## config.mk

```make
export PLATFORM = ihp-sg13g2
export DESIGN_NAME = duft_chain_initiator
export DESIGN_NICKNAME = d
export VERILOG_FILES = /design/src/rtl/duft_chain_initiator.sv
export SDC_FILE = /design/constraint.sdc
export NUM_CORES = 1
export LEC_CHECK = 0
export ABC_CLOCK_PERIOD_IN_PS = 1050
export BUFFER_PORTS_ARGS = -buffer_cell sg13g2_buf_4
export CAP_MARGIN = 40
export CORE_MARGIN = 20
export CORE_UTILIZATION = 44
export DETAILED_ROUTE_END_ITERATION = 10
export GPL_TIMING_DRIVEN = 0
export PLACE_DENSITY = 0.78
export SLEW_MARGIN = 20
export SYNTH_ARGS = -nofsm -noshare
export SYNTH_HDL_FRONTEND = slang
export SYNTH_SLANG_ARGS = --single-unit
```

## constraint.sdc

```tcl
create_clock -name ap_clk -period 1.05 [get_ports ap_clk]
set_input_delay 0.1575 -clock ap_clk [delete_from_list [all_inputs] [get_ports ap_clk]]
set_output_delay 0.1575 -clock ap_clk [all_outputs]
set_load 0.05 [all_outputs]
```

## src/rtl/duft_chain_initiator.sv

```systemverilog
// Host-side initiator for one ap_ctrl_chain slave: takes a command, runs one start/done/continue
// handshake, and returns ap_return (or a timeout error) through a single response slot.
module duft_chain_initiator #(
   parameter int ADDR_W  = 32,
   parameter int DATA_W  = 32,
   parameter int TIMEOUT = 255
) (
   input  logic              ap_clk,
   input  logic              ap_rst_n,
   input  logic              cmd_valid,
   output logic              cmd_ready,
   input  logic [ADDR_W-1:0] cmd_addr,
   input  logic [DATA_W-1:0] cmd_wdata,
   input  logic              cmd_rd,
   output logic              rsp_valid,
   input  logic              rsp_ready,
   output logic [DATA_W-1:0] rsp_rdata,
   output logic              rsp_rd,
   output logic              rsp_err,
   output logic              busy,
   output logic [ADDR_W-1:0] dut_addr,
   output logic [DATA_W-1:0] dut_wr_data,
   output logic              dut_rd_wr,
   output logic              dut_ap_start,
   output logic              dut_ap_continue,
   output logic              dut_ap_ce,
   input  logic              dut_ap_idle,
   input  logic              dut_ap_ready,
   input  logic              dut_ap_done,
   input  logic [DATA_W-1:0] dut_ap_return
);

   // state    | meaning
   // ST_IDLE  | waiting for a command; accepts when slot empty and slave idle
   // ST_START | ap_start high, waiting for done or timeout
   // ST_CONT  | one-cycle ap_continue after a normal completion
   // ST_FLUSH | after timeout: ap_continue held until the slave reports idle
   typedef enum logic [1:0] {ST_IDLE, ST_START, ST_CONT, ST_FLUSH} state_t;

   localparam int CNT_W = (TIMEOUT > 0) ? $clog2(TIMEOUT + 1) : 1;
   localparam logic [CNT_W-1:0] CNT_MAX = '1;
   localparam logic [CNT_W-1:0] TO_VAL  = CNT_W'(TIMEOUT);

   state_t            state_q, state_d;
   logic [CNT_W-1:0]  cnt_q, cnt_d;
   logic [ADDR_W-1:0] addr_q, addr_d;
   logic [DATA_W-1:0] wdata_q, wdata_d;
   logic              rd_wr_q, rd_wr_d;
   logic              start_q, start_d;
   logic              cont_q, cont_d;
   logic              ce_q, ce_d;
   logic              rsp_valid_q, rsp_valid_d;
   logic [DATA_W-1:0] rsp_rdata_q, rsp_rdata_d;
   logic              rsp_rd_q, rsp_rd_d;
   logic              rsp_err_q, rsp_err_d;

   // Gated by the reset pin so the port reads 0 while reset is held.
   assign cmd_ready = ap_rst_n && (state_q == ST_IDLE) && !rsp_valid_q && dut_ap_idle;

   always_comb begin
      state_d     = state_q;
      cnt_d       = cnt_q;
      addr_d      = addr_q;
      wdata_d     = wdata_q;
      rd_wr_d     = rd_wr_q;
      start_d     = start_q;
      cont_d      = cont_q;
      ce_d        = 1'b1;
      rsp_valid_d = rsp_valid_q;
      rsp_rdata_d = rsp_rdata_q;
      rsp_rd_d    = rsp_rd_q;
      rsp_err_d   = rsp_err_q;

      if (rsp_valid_q && rsp_ready) rsp_valid_d = 1'b0;

      case (state_q)
         ST_IDLE: begin
            if (cmd_valid && cmd_ready) begin
               addr_d  = cmd_addr;
               wdata_d = cmd_wdata;
               rd_wr_d = cmd_rd;
               start_d = 1'b1;
               cnt_d   = '0;
               state_d = ST_START;
            end
         end
         ST_START: begin
            if (dut_ap_done) begin
               rsp_rdata_d = dut_ap_return;
               rsp_rd_d    = rd_wr_q;
               rsp_err_d   = 1'b0;
               rsp_valid_d = 1'b1;
               start_d     = 1'b0;
               cont_d      = 1'b1;
               state_d     = ST_CONT;
            end else if ((TIMEOUT != 0) && (cnt_q == TO_VAL)) begin
               rsp_rdata_d = '0;
               rsp_rd_d    = rd_wr_q;
               rsp_err_d   = 1'b1;
               rsp_valid_d = 1'b1;
               start_d     = 1'b0;
               cont_d      = 1'b1;
               state_d     = ST_FLUSH;
            end else if (cnt_q != CNT_MAX) begin
               cnt_d = cnt_q + CNT_W'(1);
            end
         end
         ST_CONT: begin
            cont_d  = 1'b0;
            state_d = ST_IDLE;
         end
         ST_FLUSH: begin
            // A late done from the slave is simply ignored here.
            if (dut_ap_idle) begin
               cont_d  = 1'b0;
               state_d = ST_IDLE;
            end
         end
         default: begin
            start_d = 1'b0;
            cont_d  = 1'b0;
            state_d = ST_IDLE;
         end
      endcase
   end

   always_ff @(posedge ap_clk or negedge ap_rst_n) begin
      if (!ap_rst_n) begin
         state_q     <= ST_IDLE;
         cnt_q       <= '0;
         addr_q      <= '0;
         wdata_q     <= '0;
         rd_wr_q     <= 1'b0;
         start_q     <= 1'b0;
         cont_q      <= 1'b0;
         ce_q        <= 1'b0;
         rsp_valid_q <= 1'b0;
         rsp_rdata_q <= '0;
         rsp_rd_q    <= 1'b0;
         rsp_err_q   <= 1'b0;
      end else begin
         state_q     <= state_d;
         cnt_q       <= cnt_d;
         addr_q      <= addr_d;
         wdata_q     <= wdata_d;
         rd_wr_q     <= rd_wr_d;
         start_q     <= start_d;
         cont_q      <= cont_d;
         ce_q        <= ce_d;
         rsp_valid_q <= rsp_valid_d;
         rsp_rdata_q <= rsp_rdata_d;
         rsp_rd_q    <= rsp_rd_d;
         rsp_err_q   <= rsp_err_d;
      end
   end

   assign busy            = (state_q != ST_IDLE);
   assign dut_addr        = addr_q;
   assign dut_wr_data     = wdata_q;
   assign dut_rd_wr       = rd_wr_q;
   assign dut_ap_start    = start_q;
   assign dut_ap_continue = cont_q;
   assign dut_ap_ce       = ce_q;
   assign rsp_valid       = rsp_valid_q;
   assign rsp_rdata       = rsp_rdata_q;
   assign rsp_rd          = rsp_rd_q;
   assign rsp_err         = rsp_err_q;

   // The slave must never report ready ahead of done while we wait on it.
   a_ready_not_before_done : assert property (@(posedge ap_clk) disable iff (!ap_rst_n)
      ((state_q == ST_START) && dut_ap_ready) |-> dut_ap_done);

endmodule

```

# Word-level counts from Yosys, hierarchy flattened

Index checks and enable logic that the tools add are counted.

Output and inout port bits: 105
Logic and storage cells: 68
Register bits: 113

Equality and inequality tests: 11
Multiplexer cells: 27
$add $sub $neg: 1
Reductions and logical operators: 17

Operators with widths:

| operator                                       | number |
|---|---|
| two-way mux 32 bit                             | 2 |
| two-way mux 8 bit                              | 4 |
| case mux 8 bit (2 select lines)                | 1 |
| two-way mux 1 bit                              | 13 |
| AND reduction 3 bit                            | 3 |
| adder 8 x 1 -> 8 bit (second input constant)   | 1 |
| == test 8 bit (second input constant)          | 1 |
| two-way mux 2 bit                              | 4 |
| != test 2 bit (second input constant)          | 4 |
| != test 8 bit (second input constant)          | 1 |
| case mux 2 bit (4 select lines)                | 1 |
| nonzero test 2 bit                             | 3 |
| logical AND 1 bit                              | 5 |
| AND reduction 5 bit                            | 1 |
| == test 2 bit (second input constant)          | 2 |
| AND reduction 2 bit                            | 2 |
| != test 3 bit (second input constant)          | 1 |
| case mux 1 bit (3 select lines)                | 1 |
| nonzero test 3 bit                             | 1 |
| == test 2 x 1 -> 1 bit (second input constant) | 1 |
| zero test 2 bit                                | 1 |
| != test 2 x 1 -> 1 bit (second input constant) | 1 |
| case mux 1 bit (2 select lines)                | 1 |
| zero test 1 bit                                | 1 |

# Longest topological paths before layout

Gate-level depths: netlist (run 1).

Word-level depth: 7
Gate-level depth with buffers: 7
Mapped depth without buffers: 4

# Worst setup path before layout (run 1)

No wires, ideal clock.

Path kind: register -> register
From: reg cnt_q[0]
To: reg rsp_rdata_q[24] (netlist: rsp_rdata[24])
Data required time: 0.931 ns
Setup time: 0.119 ns
Stages on the path, launching flop included: 8
Slack: -0.094 ns
Arrival time: 1.025 ns
Cells stage by stage: dfrbpq_1 -> nand3_1 -> or3_1 -> buf_4 -> a21o_1 -> buf_8 -> buf_16 -> a21o_1

Longest elaborated chain between the ends: 3

RTL lines:

| element                       | line | RTL |
|---|---|---|
| from (decl)                   | 45   | `logic [CNT_W-1:0] cnt_q, cnt_d;` |
| from (signal assigned)        | 143  | `cnt_q <= cnt_d;` |
| == test 8 bit                 | 96   | `end else if ((TIMEOUT != 0) && (cnt_q == TO_VAL)) begin` |
| nonzero test 2 bit (no line)  | --   |  |
| AND reduction 2 bit (no line) | --   |  |
| to (signal assigned)          | 151  | `rsp_rdata_q <= rsp_rdata_d;` |
| to (decl)                     | 53   | `logic [DATA_W-1:0] rsp_rdata_q, rsp_rdata_d;` |

No other way between the ends.
A chain may end at the register's enable or synchronous reset.

# Final worst setup path (run 1)

From: reg cnt_q[7]
To: reg rsp_rdata_q[25] (netlist: rsp_rdata[25])

Same word-level chain as after synthesis.

==> results of run 1 <==
-- area by class of cell --
cell class,count,area (µm²)
sequential,113,5550
clock buffer,49,856
clock inverter,15,81.6
tie,1,7.26
fill,494,2650
inverter,9,50.8
buffer,12,354
multi-input combinational,193,2560
timing repair buffer,386,6110
-- cells in the final DEF (no fill, tap or decap), types with 6 or more instances in the layout --
| cell type | synthesis | layout |
|---|---|---|
| dlygate4sd3_1 | 0 | 100 |
| nor3_1 | 6 | 6 |
| nor2_1 | 10 | 6 |
| inv_1 | 9 | 23 |
| dfrbpq_2 | 0 | 10 |
| o21ai_1 | 6 | 6 |
| buf_16 | 3 | 28 |
| buf_4 | 1 | 237 |
| and2_1 | 34 | 34 |
| buf_1 | 6 | 55 |
| mux2_1 | 70 | 70 |
| buf_8 | 1 | 23 |
| a21o_1 | 37 | 36 |
| dfrbpq_1 | 113 | 103 |
-- stage by stage --
stage | instances | utilization (%) | setup slack (ns) | hold WS, ns
after detailed placement | 577 | 64.3 | -0.758 | 0.287
after global placement | 540 | 62.8 | -0.799 | 0.277
final | 778 | 85.5 | -0.138 | 0.0212
after global routing | 778 | 85.5 | -0.218 | 0.0304
after floorplan | 334 | - | -0.0365 | 0.231
after CTS | 774 | 83.7 | -0.184 | 0.00833
-- timing repair --
item | CTS | global route
resized for setup | 83 | 31
setup endpoints to repair | 112 | 107
hold buffers | 100 | 0
setup buffers | 38 | 17
cloned | 0 | 0
pin swaps | 35 | 6
endpoints found under the hold margin | 102 | 0
-- flip-flops by register name, summed over array words and instances (netlist names) --
name             cells
dut_addr            32
dut_wr_data         32
rsp_rdata           32
cnt_q                8
state_q              2
dut_ap_ce            1
dut_ap_continue      1
dut_ap_start         1
dut_rd_wr            1
rsp_err              1
rsp_rd               1
rsp_valid            1
-- per-layer routing --
layer,track usage (%),wire [µm]
Metal2,32.7,16600
Metal3,13.7,9600
Metal4,0.847,1150
Metal5,0,0
-- power groups by stage --
stage	registers (mW)	logic, mW	clock network, mW
after CTS	8.57	6.51	3.68
after detailed placement	8.62	5.98	0
after global routing	8.78	6.94	4.01
after floorplan	10.9	1.03	0
final	8.67	6.68	3.76
after global placement	8.57	5.88	0
-- path summary, 6_finish.rpt --
path	from	end	slack [ns]	cells after the start
max	cnt_q[7]$_DFFE_PN0P_	rsp_rdata[25]$_DFFE_PN0P_	-0.14	7
min	dut_ap_done	cnt_q[7]$_DFFE_PN0P_	0.02	4
max reg2reg	cnt_q[7]$_DFFE_PN0P_	rsp_rdata[25]$_DFFE_PN0P_	-0.14	7
min reg2reg	dut_ap_continue$_DFFE_PN0P_	dut_ap_continue$_DFFE_PN0P_	0.31	2
max in group asynchronous	ap_rst_n	dut_wr_data[29]$_DFFE_PN0P_	0.37	5
min in group asynchronous	ap_rst_n	rsp_rdata[31]$_DFFE_PN0P_	0.07	2
-- tightest hold or removal path: stages --
cell,delay (ns)
buf_1,0.07
nor3_1,0.05
a21oi_1,0.09
nor2_1,0.04
-- cells by family after synthesis --
group | Yosys count | synth area share (%)
buffers and inverters | 27 | 3.93
muxes | 70 | 15.1
other | 1 | 0.0864
DFF | 113 | 65.9
xor gates and xnor gates | 1 | 0.173
and+or+nand+nor | 73 | 7.77
AOI/OAI and AO/OA | 49 | 7.06
==> results.cfg, run 1 <==
[outcome]
status = complete, but fails checks
violations = fanout limit, setup timing

[sta]
drv_fanout = 1
slew_headroom_pct = 89.2
fin_crit_ns = 1.19
hold_violations = 0
skew_ns = 0.0143
finalSetupViolCount = 104
period_share_pct = 113
rsz0062_at_grt = true
fin_tns_setup_ns = -7.78
max_slew.worst_pin.slew_ns = 0.270
fmax_mhz = 842
setup_slack_ns = -0.138
final-max-slew-violation-count = 0

[floorplan]
rows = 35
die_h_um = 178
die_w_um = 178
tap-cell-count = 0
start_util_pct = 46.1
coreArea_um2 = 18200
io_pins = 209
dieArea_um2 = 31800

[power_and_ir_drop]
power.total_mw = 19.1
p_switching_mw = 5.92
p_int_mw = 13.2
ir_drop_mv = 17.6
p_clk_share_pct = 19.7
combPwrFrac_pct = 35.0
seqPwrFrac_pct = 45.4
swShare_pct = 31.0
p_leak_nw = 387
p_per_area_nw_per_um2 = 1230

[synthesis]
syn_area_per_cell_um2 = 25.2
synth_ff_type = dfrbpq_1
yosysTopAreaCellShare_pct = 65.9
yosysSeqAreaShare_pct = 65.9
syn_nets = 438
synthTopCellsByArea = dfrbpq_1 66%, mux2_1 15%, a21o_1 5.6%
synth.distinct_cells = 27
yosysWarnings = 1
synth_common_cells = 113 x dfrbpq_1, 70 x mux2_1, 37 x a21o_1
synth_seq_cells = 113
syn-instance-count = 334
post-synth-top-count-cell = dfrbpq_1
syn_area_um2 = 8400
yosysTopAreaCell = dfrbpq_1

[worst_hold_path]
hp-class = in2reg

[critical_path]
cpMostUsedCell = buf_16
crit_required_ns = 1.36
worstSetupEndpointType = flip-flop
critPathMaxStageDelay_ns = 0.20
startpoint_type = flip-flop
path_delay_family = simple AND/OR/NAND/NOR gates
critPathMaxFanout = 8
cp.arrival_ns = 1.50
crit_chain = nand4_1 > or3_1 > a21o_2 > buf_16 > buf_16 > buf_16 > a21o_1
slowest_stage = or3_1
crit_buf_inv = 3
worst-setup-path-type = reg2reg

[route]
drc_errors = 0
drt_wl_total_um = 27400
first_iter_violations = 234
wl_per_cell_um = 35.2
ant_nets = 0
drt_pass1_iterations = 4
vias = 4391
routed_via_density = 5.64

[cts]
cts_inserted_buffers = 49
cts_buffer_depth = 3
cts_sinks = 113
clk_pin_slew_worst_paths_ns = 0.04
cts-root-buf = buf_4
clk_latency_ns = 0.43
htreeDepth = 5
cts_tree = done

[placement]
gp_congestion = 0.590
dpl-instance-area_um2 = 11700
hpwl_um = 16200
portBuffers = 206

[final_layout]
fin_nets = 869
area_growth_pct = 85.3
final_area_um2 = 15600
drive_above_1_share_pct = 40.2
antenna_cells = 0

[run]
max_cap_violations = 0

[global_route]
grt_util_all_layers_pct = 11.2
grt-ovfl-total = 0
grt_pass1_wl_um = 38300
grt_pass1_vias = 4616
antenna_found_initial = 0
grt_max_degree = 17
Note: power is estimated with default switching activity, not from simulation.
==> run 2, diff against run 1 <==
CORE_MARGIN = 24   (was 20)
CORE_UTILIZATION = 25   (was 44)
PLACE_DENSITY = unset   (was 0.78)
TNS_END_PERCENT = 10   (was unset)
==> results.cfg, run 2 (same netlist as run 1, synthesis figures left out) <==
[sta]
fmax_mhz = 812
skew_ns = 0.00618
fin_crit_ns = 1.23
slew_headroom_pct = 89.5
whs_ns = 0.0167
max_slew.worst_pin.slew_ns = 0.262
drv_fanout = 1
hold_violations = 0
final-max-slew-violation-count = 0
finalSetupViolCount = 61
rsz0062_at_grt = true
period_share_pct = 117
setup_slack_ns = -0.182

[floorplan]
die_h_um = 231
io_pins = 209
tap-cell-count = 0
start_util_pct = 25.9
coreArea_um2 = 32500
rows = 47
die_w_um = 231
dieArea_um2 = 53500

[placement]
portBuffers = 206
gp_congestion = 0.623
dpl-instance-area_um2 = 11700
pre_cts_ws_ns = -1.20
placed_cells = 577
hpwl_um = 19100

[final_layout]
fillCellCount = 1736
fin_nets = 850
final_cell_mix = 208 x buf_4, 104 x dfrbpq_1, 87 x dlygate4sd3_1
final_area_um2 = 15300
utilization_pct = 47.1
antenna_cells = 0
regArea_um2 = 5550
final_cells = 760
multi_input_area_um2 = 2560
mostFrequentLayoutCell = buf_4
drive_above_1_share_pct = 39.7
area_growth_pct = 82.1

[cts]
cts_tree = done
cts_buffer_depth = 3
cts_sinks = 113
clk_pin_slew_worst_paths_ns = 0.02
htreeDepth = 5
clk_latency_ns = 0.37
cts_inserted_buffers = 49
cts-root-buf = buf_8

[global_route]
grt_util_all_layers_pct = 6.53
antenna_found_initial = 0
grt_pass1_wl_um = 38300
grt-ovfl-total = 0
grt_max_degree = 17
grt_pass1_vias = 4492

[power_and_ir_drop]
p_leak_nw = 1260
swShare_pct = 28.7
combPwrFrac_pct = 30.2
seqPwrFrac_pct = 40.1
p_switching_mw = 6.17
p_clk_share_pct = 29.7
ir_drop_mv = 14.1
p_int_mw = 15.3
p_per_area_nw_per_um2 = 1400

[route]
ant_nets = 0
drc_errors = 0
wl_per_cell_um = 35.4
drt_wl_total_um = 26900
drt_pass1_iterations = 4
vias = 4113
routed_via_density = 5.41
first_iter_violations = 155

[run]
max_cap_violations = 0

[critical_path]
crit_chain = nand4_1 > buf_1 > or3_1 > a21o_2 > buf_16 > buf_16 > buf_16 > a21o_1
crit_required_ns = 1.30
slowest_stage = dfrbpq_2
crit_buf_inv = 4
worstSetupEndpointType = flip-flop
startpoint_type = flip-flop
critPathMaxStageDelay_ns = 0.19
worst-setup-path-type = reg2reg
cp.arrival_ns = 1.48
critPathMaxFanout = 8
cpMostUsedCell = buf_16
path_delay_family = buffers and inverters

[outcome]
violations = fanout limit, setup timing
status = complete, but fails checks

[worst_hold_path]
hp-class = in2reg
## run 2: cell type report
type                    instances  share of cell area, %
flip-flops and latches        113                   36.3
inverters                       9                  0.320
multi-input cells             193                   16.8
repair buffers                364                   34.3
clock inverters                15                  0.533
plain buffers                  15                   1.93
clock buffers                  50                   9.88
tie cells                       1                 0.0474
## run 2: path summary, 6_finish.rpt
kind / from / to / slack [ns] / cells after the start
worst max-delay path: cnt_q[6]$_DFFE_PN0P_ / rsp_rdata[12]$_DFFE_PN0P_ / -0.18 / 8
worst min-delay path: dut_ap_return[27] / rsp_rdata[27]$_DFFE_PN0P_ / 0.02 / 3
worst max register to register: cnt_q[6]$_DFFE_PN0P_ / rsp_rdata[12]$_DFFE_PN0P_ / -0.18 / 8
worst min register to register: dut_ap_continue$_DFFE_PN0P_ / dut_ap_continue$_DFFE_PN0P_ / 0.30 / 2
max in group asynchronous: ap_rst_n / rsp_rdata[11]$_DFFE_PN0P_ / 0.20 / 4
min in group asynchronous: ap_rst_n / cnt_q[7]$_DFFE_PN0P_ / 0.16 / 2
## run 2: power by group through the flow
stage	clock (mW)	combinational, mW	sequential, mW
3_3_place_gp	0	5.97	8.59
6_report	6.37	6.49	8.61
3_5_place_dp	0	6.06	8.64
2_1_floorplan	0	1.02	10.9
4_1_cts	6.41	6.43	8.60
5_1_grt	6.66	6.75	8.74
## run 2: stage by stage
stage	setup TNS [ns]	power [mW]
2_1_floorplan	-1.20	12.0
3_3_place_gp	-77.56	14.6
3_5_place_dp	-106.85	14.7
4_1_cts	-5.70	21.4
5_1_grt	-10.47	22.1
6_report	-6.72	21.5
## run 2: worst min-delay path: cells and delay by family
kind | cells | cell delay [ns]
compound gates | 1 | 0.07
simple gates | 1 | 0.06
buf+inv | 1 | 0.06
## run 2: metal layers
layer	wire (µm)	part of all wire, %	GRT usage (%)	vias up
Metal1	-	-	-	2093
Metal2	14400	54	16.0	1975
Metal3	12300	46	10.7	45
Metal4	222	0.83	0	0
Metal5	0	0	0	-
## run 2: what timing repair did
| action | in CTS | in global routing |
|---|---|---|
| hold endpoints to repair | 67 | 20 |
| hold buffers | 67 | 20 |
| resized for setup | 65 | 6 |
| pin swaps | 31 | 11 |
| setup endpoints to repair | 125 | 96 |
| setup buffers | 31 | 12 |
==> run 3, diff against run 2 <==
==> constraint.sdc (replaced) <==
create_clock -name ap_clk -period 1.05 [get_ports ap_clk]
set_input_delay 0.21 -clock ap_clk [delete_from_list [all_inputs] [get_ports ap_clk]]
set_output_delay 0.21 -clock ap_clk [all_outputs]
set_load 0.05 [all_outputs]
==> results.cfg, run 3 (same netlist as run 1, synthesis figures left out) <==
[route]
wl_per_cell_um = 35.3
first_iter_violations = 146
drt_pass1_iterations = 4
drt_wl_total_um = 24200
routed_via_density = 5.51
ant_nets = 0
vias = 3771
drc_errors = 0

[sta]
fmax_mhz = 830
max_slew.worst_pin.slew_ns = 0.259
fin_crit_ns = 1.20
fin_tns_setup_ns = -5.49
slew_headroom_pct = 89.7
drv_fanout = 1
rsz0062_at_grt = true
hold_violations = 0
finalSetupViolCount = 53
skew_ns = 0.00671
period_share_pct = 115
final-max-slew-violation-count = 0
whs_ns = 0.0249
setup_slack_ns = -0.154

[cts]
cts_inserted_buffers = 49
clk_latency_ns = 0.37
cts_buffer_depth = 3
cts-root-buf = buf_8
clk_pin_slew_worst_paths_ns = 0.03
htreeDepth = 5
cts_sinks = 113
cts_tree = done

[global_route]
grt_pass1_vias = 4214
grt-ovfl-total = 0
grt_util_all_layers_pct = 6.00
antenna_found_initial = 0
grt_max_degree = 17
grt_pass1_wl_um = 35000

[placement]
placed_cells = 577
portBuffers = 206
gp_congestion = 0.623
hpwl_um = 19100

[final_layout]
area_growth_pct = 67.8
final_cell_mix = 209 x buf_4, 104 x dfrbpq_1, 70 x mux2_1
drive_above_1_share_pct = 43.9
utilization_pct = 43.4
final_cells = 685
fin_nets = 775
mostFrequentLayoutCell = buf_4
antenna_cells = 0

[critical_path]
crit_buf_inv = 4
crit_required_ns = 1.30
slowest_stage = dfrbpq_2
critPathMaxFanout = 8
critPathMaxStageDelay_ns = 0.19
cpMostUsedCell = buf_16
worst-setup-path-type = reg2reg
startpoint_type = flip-flop
crit_chain = nand4_1 > buf_1 > or3_1 > a21o_2 > buf_16 > buf_16 > buf_16 > a21o_1
path_delay_family = buffers and inverters
worstSetupEndpointType = flip-flop
cp.arrival_ns = 1.45

[power_and_ir_drop]
p_leak_nw = 1310
power.total_mw = 21.2
ir_drop_mv = 14.1
p_per_area_nw_per_um2 = 1500

[run]
max_cap_violations = 0

[worst_hold_path]
hp-class = in2reg

[floorplan]
rows = 47
coreArea_um2 = 32500
tap-cell-count = 0
die_h_um = 231
die_w_um = 231
dieArea_um2 = 53500
start_util_pct = 25.9
io_pins = 209

[outcome]
violations = fanout limit, setup timing
status = complete, but fails checks
run 3: changes by cell type in the layout (fill, tap and decap cells not counted), sizes merged:
cell	before	now
buf	342	340
dlygate4sd3	87	14
run 3: worst paths after layout:
path | start | to | slack [ns] | depth (start not counted)
setup / recovery | cnt_q[6]$_DFFE_PN0P_ | rsp_rdata[12]$_DFFE_PN0P_ | -0.15 | 8
hold / removal | dut_ap_idle | state_q[1]$_DFFE_PN0P_ | 0.02 | 2
setup reg to reg | cnt_q[6]$_DFFE_PN0P_ | rsp_rdata[12]$_DFFE_PN0P_ | -0.15 | 8
hold reg to reg | dut_ap_continue$_DFFE_PN0P_ | dut_ap_continue$_DFFE_PN0P_ | 0.30 | 2
max in group asynchronous | ap_rst_n | rsp_rdata[11]$_DFFE_PN0P_ | 0.15 | 4
min in group asynchronous | ap_rst_n | cnt_q[5]$_DFFE_PN0P_ | 0.21 | 2
run 3: final cells by class:
cell class              instances  area, µm²
fillers                      1845      18400
flip-flops and latches        113       5550
repair buffers                289       4040
multi-input cells             193       2560
clock buffers                  50       1510
plain buffers                  15        296
clock inverters                15       81.6
inverters                       9       49.0
tie cells                       1       7.26
run 3: what timing repair did:
item                       4_1_cts  5_1_grt
pin swaps                       32       10
hold endpoints to repair         9        5
setup endpoints to repair      126       96
hold buffers                     9        5
setup buffers                   32        9
gates resized for setup         65        6
cloned                           0        0
run 3: worst register-to-register path, stage by stage (launching register included):
cell      delay (ns)
dfrbpq_2        0.19
nand4_1         0.12
buf_1           0.10
or3_1           0.17
a21o_2          0.17
buf_16          0.09
buf_16          0.08
buf_16          0.07
a21o_1          0.11
run 3: routing by layer:
layer | track usage (%) | routed length [µm] | up-vias
Metal2 | 13.9 | 12000 | 1769
Metal3 | 10.5 | 11900 | 56
Metal4 | 0 | 298 | 0
Metal1 | - | - | 1946
Metal5 | 0 | 0 | -
run 3: metrics by stage:
stage	instance area, µm²	worst slack, ns
after global routing	14100	-0.219
after CTS	14000	-0.185
final	14100	-0.154
after global placement	11400	-0.980
after detailed placement	11700	-1.25
after floorplan	8410	-0.0365
run 3: power by group:
| part | switching, mW | internal, mW | total [mW] |
|---|---|---|---|
| logic | 3.65 | 2.60 | 6.25 |
| registers | 0.592 | 7.99 | 8.58 |
| clock network | 1.80 | 4.56 | 6.36 |
